===== config.mk =====
export PLATFORM = ihp-sg13g2
export DESIGN_NAME = micro_board_evaluator_flat
export DESIGN_NICKNAME = d
export VERILOG_FILES = /design/src/rtl/micro_board_evaluator_pkg.sv /design/src/rtl/micro_board_evaluator_if.sv /design/src/rtl/micro_board_evaluator_tris_eval.sv /design/src/rtl/micro_board_evaluator.sv /design/src/flat_wrapper.sv
export SDC_FILE = /design/constraint.sdc
export NUM_CORES = 1
export LEC_CHECK = 0
export ABC_AREA = 1
export BUFFER_PORTS_ARGS = -buffer_cell sg13g2_buf_1
export CAP_MARGIN = 20
export CORE_ASPECT_RATIO = 1.2
export CORE_MARGIN = 20
export CORE_UTILIZATION = 40
export CTS_BUF_LIST = sg13g2_buf_8 sg13g2_buf_16
export DETAILED_ROUTE_END_ITERATION = 8
export GPL_ROUTABILITY_DRIVEN = 1
export GPL_TIMING_DRIVEN = 0
export HOLD_SLACK_MARGIN = 0.03
export PLACE_DENSITY = 0.65
export REMOVE_ABC_BUFFERS = 1
export SYNTH_ARGS = -nofsm -noshare
export SYNTH_HDL_FRONTEND = slang
export SYNTH_HIERARCHICAL = 1
export SYNTH_SLANG_ARGS = --single-unit

===== constraint.sdc =====
create_clock -name clk -period 2.2 [get_ports clk]
set_input_delay 0.22 -clock clk [delete_from_list [all_inputs] [get_ports clk]]
set_output_delay 0.22 -clock clk [all_outputs]
set_load 0.02 [all_outputs]

===== src/rtl/micro_board_evaluator_pkg.sv =====
// Shared definitions for the tic-tac-toe board logic: cell/outcome codes,
// evaluator FSM encoding and the table of the eight winning lines.
package micro_board_evaluator_pkg;

  localparam int NUM_CELLS = 9;
  localparam int NUM_LINES = 8;

  typedef logic [1:0] cell_t;
  typedef logic [3:0] cell_idx_t;

  localparam cell_t EMPTY = 2'b00;
  localparam cell_t P1    = 2'b01;
  localparam cell_t P2    = 2'b10;
  localparam cell_t DRAW  = 2'b11;

  typedef enum logic [2:0] {
    ST_IDLE,
    ST_READ,
    ST_CAPTURE,
    ST_EVAL,
    ST_WRITE
  } state_e;

  // Cell numbers are 1-based, matching the RAM address low nibble.
  localparam cell_idx_t WIN_LINES [NUM_LINES][3] = '{
    '{4'd1, 4'd2, 4'd3},
    '{4'd4, 4'd5, 4'd6},
    '{4'd7, 4'd8, 4'd9},
    '{4'd1, 4'd4, 4'd7},
    '{4'd2, 4'd5, 4'd8},
    '{4'd3, 4'd6, 4'd9},
    '{4'd1, 4'd5, 4'd9},
    '{4'd3, 4'd5, 4'd7}
  };

endpackage


===== src/rtl/micro_board_evaluator_if.sv =====
// Request/RAM-side bundle of the micro board evaluator.
interface micro_board_evaluator_if #(
  parameter int IDX_W  = 4,
  parameter int CELL_W = 2
);
  logic                 start;
  logic [IDX_W-1:0]     macro_idx;
  logic [2*IDX_W-1:0]   micro_addr;
  logic [CELL_W-1:0]    micro_q;
  logic                 board_we;
  logic [IDX_W-1:0]     board_addr;
  logic [CELL_W-1:0]    board_data;
  logic [CELL_W-1:0]    result;
  logic                 busy;
  logic                 done;

  // master: controller plus both RAMs as seen from outside the evaluator
  modport master (
    output start, macro_idx, micro_q,
    input  micro_addr, board_we, board_addr, board_data, result, busy, done
  );

  modport slave (
    input  start, macro_idx, micro_q,
    output micro_addr, board_we, board_addr, board_data, result, busy, done
  );
endinterface


===== src/rtl/micro_board_evaluator_tris_eval.sv =====
// Combinational 3x3 board judge: line win (P1 priority), full-board draw, else ongoing.
module tris_eval
  import micro_board_evaluator_pkg::*;
#(
  parameter bit REPORT_DRAW = 1'b1
) (
  input  cell_t [NUM_CELLS:1] cells,
  output cell_t               outcome
);

  logic [NUM_LINES-1:0] p1_line;
  logic [NUM_LINES-1:0] p2_line;
  logic [NUM_CELLS:1]   filled;

  for (genvar l = 0; l < NUM_LINES; l++) begin : g_line
    assign p1_line[l] = (cells[WIN_LINES[l][0]] == P1) &&
                        (cells[WIN_LINES[l][1]] == P1) &&
                        (cells[WIN_LINES[l][2]] == P1);
    assign p2_line[l] = (cells[WIN_LINES[l][0]] == P2) &&
                        (cells[WIN_LINES[l][1]] == P2) &&
                        (cells[WIN_LINES[l][2]] == P2);
  end

  // Code 11 fills a cell but can never complete a line.
  for (genvar c = 1; c <= NUM_CELLS; c++) begin : g_cell
    assign filled[c] = (cells[c] != EMPTY);
  end

  always_comb begin
    outcome = EMPTY;
    if (|p1_line)                     outcome = P1;
    else if (|p2_line)                outcome = P2;
    else if (REPORT_DRAW && &filled)  outcome = DRAW;
  end

endmodule


===== src/rtl/micro_board_evaluator.sv =====
// Scans one micro board from the micro-cell RAM after a move and writes the
// resulting outcome into the macro board RAM.
module micro_board_evaluator
  import micro_board_evaluator_pkg::*;
#(
  parameter int IDX_W      = 4,
  parameter int CELL_W     = 2,
  parameter bit WRITE_DRAW = 1'b1
) (
  input  logic                    clk,
  input  logic                    reset_n,
  micro_board_evaluator_if.slave  bus
);

  state_e                state_q, state_d;
  logic [IDX_W-1:0]      cnt_q, cnt_d;
  logic [IDX_W-1:0]      idx_q, idx_d;
  logic [2*IDX_W-1:0]    micro_addr_q, micro_addr_d;
  cell_t [NUM_CELLS:1]   cells_q, cells_d;
  logic [CELL_W-1:0]     result_q, result_d;
  logic [IDX_W-1:0]      board_addr_q, board_addr_d;
  logic [CELL_W-1:0]     board_data_q, board_data_d;
  logic                  board_we_q, board_we_d;
  logic                  busy_q, busy_d;
  logic                  done_q, done_d;

  cell_t                 outcome;
  logic                  idx_ok;
  logic [IDX_W-1:0]      cnt_inc;

  tris_eval #(.REPORT_DRAW(WRITE_DRAW)) u_eval (
    .cells   (cells_q),
    .outcome (outcome)
  );

  assign idx_ok  = (bus.macro_idx != '0) && (bus.macro_idx <= IDX_W'(NUM_CELLS));
  assign cnt_inc = cnt_q + IDX_W'(1);

  always_comb begin
    state_d      = state_q;
    cnt_d        = cnt_q;
    idx_d        = idx_q;
    micro_addr_d = micro_addr_q;
    cells_d      = cells_q;
    result_d     = result_q;
    board_addr_d = board_addr_q;
    board_data_d = board_data_q;
    board_we_d   = 1'b0;
    done_d       = 1'b0;
    unique case (state_q)
      ST_IDLE: begin
        if (bus.start && idx_ok) begin
          state_d      = ST_READ;
          idx_d        = bus.macro_idx;
          cnt_d        = IDX_W'(1);
          micro_addr_d = {bus.macro_idx, IDX_W'(1)};
        end
      end
      ST_READ: begin
        // RAM data trails the address by one cycle: this cycle's micro_q is cell cnt-1.
        if (cnt_q != IDX_W'(1)) cells_d[cnt_q - IDX_W'(1)] = bus.micro_q;
        if (cnt_q == IDX_W'(NUM_CELLS)) begin
          state_d = ST_CAPTURE;
        end else begin
          cnt_d        = cnt_inc;
          micro_addr_d = {idx_q, cnt_inc};
        end
      end
      ST_CAPTURE: begin
        cells_d[NUM_CELLS] = bus.micro_q;
        state_d            = ST_EVAL;
      end
      ST_EVAL: begin
        result_d     = outcome;
        board_addr_d = idx_q;
        board_data_d = outcome;
        board_we_d   = (outcome != EMPTY);
        done_d       = 1'b1;
        state_d      = ST_WRITE;
      end
      ST_WRITE: state_d = ST_IDLE;
      default:  state_d = ST_IDLE;
    endcase
    busy_d = (state_d != ST_IDLE);
  end

  always_ff @(posedge clk or negedge reset_n) begin
    if (!reset_n) begin
      state_q      <= ST_IDLE;
      cnt_q        <= '0;
      idx_q        <= '0;
      micro_addr_q <= '0;
      cells_q      <= '0;
      result_q     <= '0;
      board_addr_q <= '0;
      board_data_q <= '0;
      board_we_q   <= 1'b0;
      busy_q       <= 1'b0;
      done_q       <= 1'b0;
    end else begin
      state_q      <= state_d;
      cnt_q        <= cnt_d;
      idx_q        <= idx_d;
      micro_addr_q <= micro_addr_d;
      cells_q      <= cells_d;
      result_q     <= result_d;
      board_addr_q <= board_addr_d;
      board_data_q <= board_data_d;
      board_we_q   <= board_we_d;
      busy_q       <= busy_d;
      done_q       <= done_d;
    end
  end

  assign bus.micro_addr = micro_addr_q;
  assign bus.board_we   = board_we_q;
  assign bus.board_addr = board_addr_q;
  assign bus.board_data = board_data_q;
  assign bus.result     = result_q;
  assign bus.busy       = busy_q;
  assign bus.done       = done_q;

endmodule


===== src/flat_wrapper.sv =====
// flat-port wrapper written by rule: the top's interface ports become plain ports
module micro_board_evaluator_flat import micro_board_evaluator_pkg::*;
#(
  parameter int IDX_W      = 4,
  parameter int CELL_W     = 2,
  parameter bit WRITE_DRAW = 1'b1
)
  (clk, reset_n, bus_start, bus_macro_idx, bus_micro_q, bus_micro_addr, bus_board_we, bus_board_addr, bus_board_data, bus_result, bus_busy, bus_done);
  micro_board_evaluator_if #(.IDX_W(IDX_W), .CELL_W(CELL_W)) bus_i ();
  input  logic clk;
  input  logic reset_n;
  input wire logic [$bits(bus_i.start)-1:0] bus_start;
  input wire logic [$bits(bus_i.macro_idx)-1:0] bus_macro_idx;
  input wire logic [$bits(bus_i.micro_q)-1:0] bus_micro_q;
  output wire logic [$bits(bus_i.micro_addr)-1:0] bus_micro_addr;
  output wire logic [$bits(bus_i.board_we)-1:0] bus_board_we;
  output wire logic [$bits(bus_i.board_addr)-1:0] bus_board_addr;
  output wire logic [$bits(bus_i.board_data)-1:0] bus_board_data;
  output wire logic [$bits(bus_i.result)-1:0] bus_result;
  output wire logic [$bits(bus_i.busy)-1:0] bus_busy;
  output wire logic [$bits(bus_i.done)-1:0] bus_done;
  assign bus_i.start = bus_start;
  assign bus_i.macro_idx = bus_macro_idx;
  assign bus_i.micro_q = bus_micro_q;
  assign bus_micro_addr = bus_i.micro_addr;
  assign bus_board_we = bus_i.board_we;
  assign bus_board_addr = bus_i.board_addr;
  assign bus_board_data = bus_i.board_data;
  assign bus_result = bus_i.result;
  assign bus_busy = bus_i.busy;
  assign bus_done = bus_i.done;
  micro_board_evaluator #(.IDX_W(IDX_W), .CELL_W(CELL_W), .WRITE_DRAW(WRITE_DRAW)) u_core (.clk(clk), .reset_n(reset_n), .bus(bus_i));
endmodule

[After elaboration in Yosys (flattened, before gate mapping)]
Index checks and enable logic that the tools add are counted.
W data, S select, Z words.
Word-level totals
  bits in registers: 46
  bits of input ports: 9
  output and inout port bits: 19
  logic and storage cells: 125
Operators by class
  add/subtract/negate cells: 2
  $lt $le $gt $ge: 3
  equality and inequality tests: 26
  mux-type cells: 19
  reduce and logical (&&, ||, !) cells: 57
Operator list (number)
  $logic_and A1 B1 Y1: 35
  $reduce_bool A2 Y1: 12
  $bwmux W18: 1
  $eq A2 B1 Y1 const B: 9
  $eq A2 B2 Y1 const B: 9
  $mux W18: 1
  $mux W8: 2
  $pmux W8 S2: 1
  $reduce_or A8 Y1: 2
  $pmux W3 S4: 1
  $reduce_and A9 Y1: 1
  $demux W2 S4: 1
  $mux W2: 4
  $mux W4: 2
  $pmux W4 S2: 1
  $eq A3 B2 Y1 const B: 2
  $mux W3: 2
  $reduce_and A2 Y1: 3
  $lt A4 B5 Y1 const B: 1
  $add A4 B1 Y4 const B: 1
  $eq A4 B4 Y1 const B: 1
  $ge A4 B1 Y1 const B: 1
  $le A4 B4 Y1 const B: 1
  $ne A2 B1 Y1 const B: 2
  other kinds (10): 11

[Longest topological paths before layout]
  word-level depth: 8
  depth in mapped cells: 11
  depth with buffers taken out: 11

[Hierarchy]
Netlist, hierarchy kept.
Modules (own cells, without submodules)
  micro_board_evaluator: times used 1, cells an instance 219, area each 3447.4 um^2, sequential area each 2008.5 um^2
  tris_eval: times used 1, cells an instance 86, area each 780.2 um^2, sequential area each 0.0 um^2

[Worst setup path before layout]
Ideal clock, no wire load.
  kind: register to register
  from: register u_core.cnt_q[0]
  to: register u_core.micro_addr_q[3] (netlist: u_core/bus.micro_addr[3])
  setup time: 0.119 ns
  arrival: 0.858 ns
  required time: 2.081 ns
  path slack: 1.222 ns
  cell stages (with the launch flop): 8
  buffers on the path: 0
  clock period less this slack: 0.978 ns
  cell sequence: dfrbpq_1 nand2_1 nor3_1 nor2_1 inv_2 nand2_2 nand2_1 nand2_1
On the way
  cells in the longest elaborated chain, start to end: 3
  elaborated cells on any way between the ends: 6
  those cells by class: add/sub: 1; eq/ne: 2; mux: 2; reduce/logical: 1
RTL lines
  start: declaration: line micro_board_evaluator.sv:16  | logic [IDX_W-1:0] cnt_q, cnt_d;
  start signal: assignment: line micro_board_evaluator.sv:102  | cnt_q <= cnt_d;
  $add A4 B1 Y4 or $eq A4 B4 Y1 (tied branches): line micro_board_evaluator.sv:37, micro_board_evaluator.sv:62
  $mux W8 or $ne A2 B2 Y1 (tied branches)
  $pmux W8 S2 or $reduce_and A3 Y1 (tied branches)
  end signal: assignment: line micro_board_evaluator.sv:104  | micro_addr_q <= micro_addr_d;
  end: declaration: line micro_board_evaluator.sv:18  | logic [2*IDX_W-1:0] micro_addr_q, micro_addr_d;
Several ways; a longest one is shown, not always the timed one. The select of a mux whose other input is x is not followed.
A chain may end at the register's enable or synchronous reset.

[Worst setup path after layout]
  from: register u_core.cnt_q[0]
  to: register u_core.micro_addr_q[7] (netlist: u_core/bus.micro_addr[7])
On the way
  cells in the longest elaborated chain, start to end: 3
RTL lines
  $eq A4 B4 Y1: line micro_board_evaluator.sv:62  | if (cnt_q == IDX_W'(NUM_CELLS)) begin
  $ne A2 B2 Y1 (no source line)
  $reduce_and A3 Y1 (no source line)
No other way between the ends.

==> results <==
- The worst setup path is of the flip-flop to flip-flop kind.
- In this run, post-CTS repair resized a total of 0 instances.
- In this run the critical register-to-register path is launched from u_core/cnt_q[0]$_DFFE_PN0P_.
- At the pin with the least slew margin, the transition time is 0.2305 ns.
- The number of non-filler instances in the completed layout is 358.
- The placed instance count is around 340.
- The starting density of the core is 0.4120.
- Summing internal, switching and leakage power gives about 3.3 mW.
- Across all setup checks in the final design, the least slack found is 0.9336 ns.
- The final net count is roughly 360.
- The maximum single-stage delay on the critical path is 0.25 ns.
- The power density over cell area is around 700 nW/um^2.
- The portion of synthesized area spent on multiplexers is 0.004292.
- The synthesized area is ~4200 um^2.
- The width of the die is 133.8 um.
- The clock-pin transition on the worst setup and hold timing paths is 0.03 ns.
- The static leakage is 363.4 nW.
- Leaving out fill and tap cells, the most frequent cell in the layout is sg13g2_nand2_1.
- The number of diodes is 0.
- In this run the tightest slew margin relative to its limit is 0.9081.
- The longest clock path from root to sink contains 2 buffers.
- The via count of the first global-routing pass is about 2.0k.
- For this design, the CTS-stage hold fixing added 0 buffers.
- The level count of the clock H-tree is 3.
- Summed over all failing endpoints, the final setup total negative slack is 0 ns.
- Based on the critical path, the design can be clocked at up to 789.6 MHz.
- The die covers 20430 um^2.
- For the worst setup path, the data required time is 2.26 ns.
- The final core utilization is 0.4621.
- After layout, the minimum clock period comes to 1.266 ns.
- Synthesis handed over a netlist of 305 instances.
- The worst vdd rail ir drop is 3.967 mV.
- The number of distinct library cells after synthesis is 22.
- The height of the chip is approximately 150 um.
- The endpoint identified for the worst register-to-register timing path is u_core/bus.micro_addr[7]$_DFFE_PN0P_.
- Row generation in the floorplan step produced 29 rows.
- The finished layout cell area is 4741 um^2.
- Once placement finished, the instance area stood at between 4000 and 5000 um^2.
- The number of violations of the max-capacitance limit is 0.
- The overall overflow remaining after global route is 0.
- TritonCTS created 9 clock buffers.
- The total number of clock tree sinks is 41.
- For this run, the register share of the synthesized area comes to 0.4751.
- At the placement stage, the worst setup path has a slack of 0.9483 ns.
- In the layout the commonest cells are sg13g2_nand2_1 (94), sg13g2_buf_1 (42), sg13g2_dfrbpq_1 (41).
- The placer congestion estimate is 0.4978.
- The slowest stage of the critical path is the sg13g2_dfrbpq_1 cell.
- Along the worst path, the maximum fanout reaches 8.
- The post-synthesis area per instance is ~14 um^2.
- Summing over every cut layer, the via total after detailed routing is about 2.0k.
- The post-synthesis register bit count is 41.
- For the worst flop-to-flop path, the logic depth is 8.
- The post-detailed-route via-to-cell ratio is about 5.6.
- Of the total synthesized cell area, the portion taken by XOR and XNOR cells is 0.003433.
- Between clock sinks in the finished design, the worst skew comes to 0.004090 ns.
- The clock reaches the later pin of the worst-skew pair after 0.17 ns.
- The region available for standard cell placement spans 10260 um^2.
- The worst register-to-register path has a setup slack of 0.93 ns.
- In the final layout, the share of cells above drive strength 1 is 0.1592.
- Setup repair after global routing left no endpoint under its margin.
- Post-CTS timing repair inserted 0 buffers for setup.
- The run finished with clean final reports.
- The max-fanout violation count is 0.
- In the finished design, the share of the clock period the worst path needs comes to 0.5756.
- The final hold violation count is 0.
- The type of the tightest min-delay check is input port to flip-flop.
- The total track usage is 0.05211.
- Yosys printed 5 warnings.
- The first-pass GRT wire length is approximately 12 mm.
- The element type at the critical path start is a flip-flop.
- The antenna violation net count after detailed routing is 0.
- The worst hold path begins at bus_macro_idx[0].
- The tightest hold path in the finished design has a slack of 0.2606 ns.
- The number of well-tap cells placed is 0.
- Entering global routing, the biggest net connects 9 pins.
- The detailed-route wire length per cell is 20.34 um.
- Clock tree synthesis selected as its root buffer the cell sg13g2_buf_8.
- The final max-slew violation count was 0.
- Traced cell by cell, the critical path runs through nand2_1, nor3_1, nor2_1, inv_2, buf_1, nand2_2, nand2_1, nand2_1.
- By instance count, the cell type seen most on the critical path is sg13g2_nand2_1.
- The number of antenna violations at the first check in global routing is 0.
- Once detailed placement completed, the half-perimeter wirelength came to 5.756 mm.
- The total routed wirelength is 7.283 mm.
- The number of input and output port buffers inserted is 27.
- The final-report setup violation count is 0.
- The detailed router's first-iteration violation count is 89.
- The kind of end point of the critical path is a flip-flop.
- The I/O pin total is 28.
- TritonCTS built the clock tree.
- By area, the combinational part of the netlist is dominated by simple AND/OR/NAND/NOR gates.
- In this run the worst setup path terminates at u_core/bus.micro_addr[7]$_DFFE_PN0P_.
- The signed area change from the synthesized netlist to the final layout is 12.15%.
- The fraction of the mapped netlist area in compound gates was 0.05150.
- The start point of the critical path is u_core/cnt_q[0]$_DFFE_PN0P_.
- The remaining routing DRC violations is 0.
- The filler cell count in the final layout is between 600 and 700.
- For the worst setup path, the data arrival time is 1.32 ns.
- The pre-antenna-repair detailed-routing pass consisted of 4 iterations.
- Of the total synthesized cell area, the portion taken by AND, OR, NAND and NOR gates is 0.4082.
-- power by group --
group	switching (mW)	internal, mW
Combinational	0.675	0.437
Clock	0.207	0.310
Sequential	0.202	1.47
Total	1.08	2.22
-- per-layer routing --
metal	vias up	wire, um	track usage	share of wire
Metal5	-	0	0	0
Metal4	0	52	0	0.0071
Metal3	19	3087	0.07938	0.42
Metal2	883	4143	0.1355	0.57
Metal1	1096	-	-	-
-- sequential cells by signal, summed over array words and instances (netlist names), 2 cells and up --
register and count:
u_core/cells_q 18, u_core/bus.micro_addr 5, u_core/bus.board_addr 4, u_core/idx_q 4
u_core/cnt_q 3, u_core/bus.board_data 2, u_core/state_q 2
-- logic make-up (layout without fill, tap and decap cells) --
family	after synthesis	after routing
and+or+nand+nor	202	202
DFF	41	41
buffers and inverters	36	89
AOI/OAI and AO/OA	24	24
xor gates and xnor gates	1	1
muxes	1	1
-- Yosys cell counts, drive strengths merged --
master,n,area (um^2)
nand2b,3,38.10
nor3,4,50.80
buf,5,41.73
nand2,104,791.1
o21ai,17,154.2
nor2b,14,159.7
mux2,1,18.14
nand3,30,272.2
nand4,5,54.43
nor2,42,359.3
dfrbpq,41,2009
xnor2,1,14.52
a21oi,7,63.50
inv,31,201.4
-- cell type report --
| cell class | count | area [um^2] | share of cell area |
|---|---|---|---|
| clock buffers | 9 | 212.3 | 0.04478 |
| multi-input cells | 228 | 1976 | 0.4168 |
| clock inverters | 7 | 38.10 | 0.008037 |
| flip-flops and latches | 41 | 2009 | 0.4237 |
| inverters | 31 | 201.4 | 0.04248 |
| repair buffers | 42 | 304.8 | 0.06429 |
-- worst min-delay path by stage --
stage / depth (start not counted) / end
2_1_floorplan: 2 / u_core/bus.board_addr[0]$_DFFE_PN0P_
3_3_place_gp: 2 / u_core/bus.micro_addr[4]$_DFFE_PN0P_
3_5_place_dp: 2 / u_core/bus.micro_addr[5]$_DFFE_PN0P_
4_1_cts: 3 / u_core/idx_q[0]$_DFFE_PN0P_
5_1_grt: 3 / u_core/idx_q[0]$_DFFE_PN0P_
6_report: 3 / u_core/idx_q[0]$_DFFE_PN0P_
-- worst max-delay path: cells and delay by family (launching register included) --
kind / cells / cell delay [ns]
AND/OR/NAND/NOR: 6 / 0.66
flip-flops: 1 / 0.25
buffers and inverters: 2 / 0.22
Power figures use the tool's default switching activity.
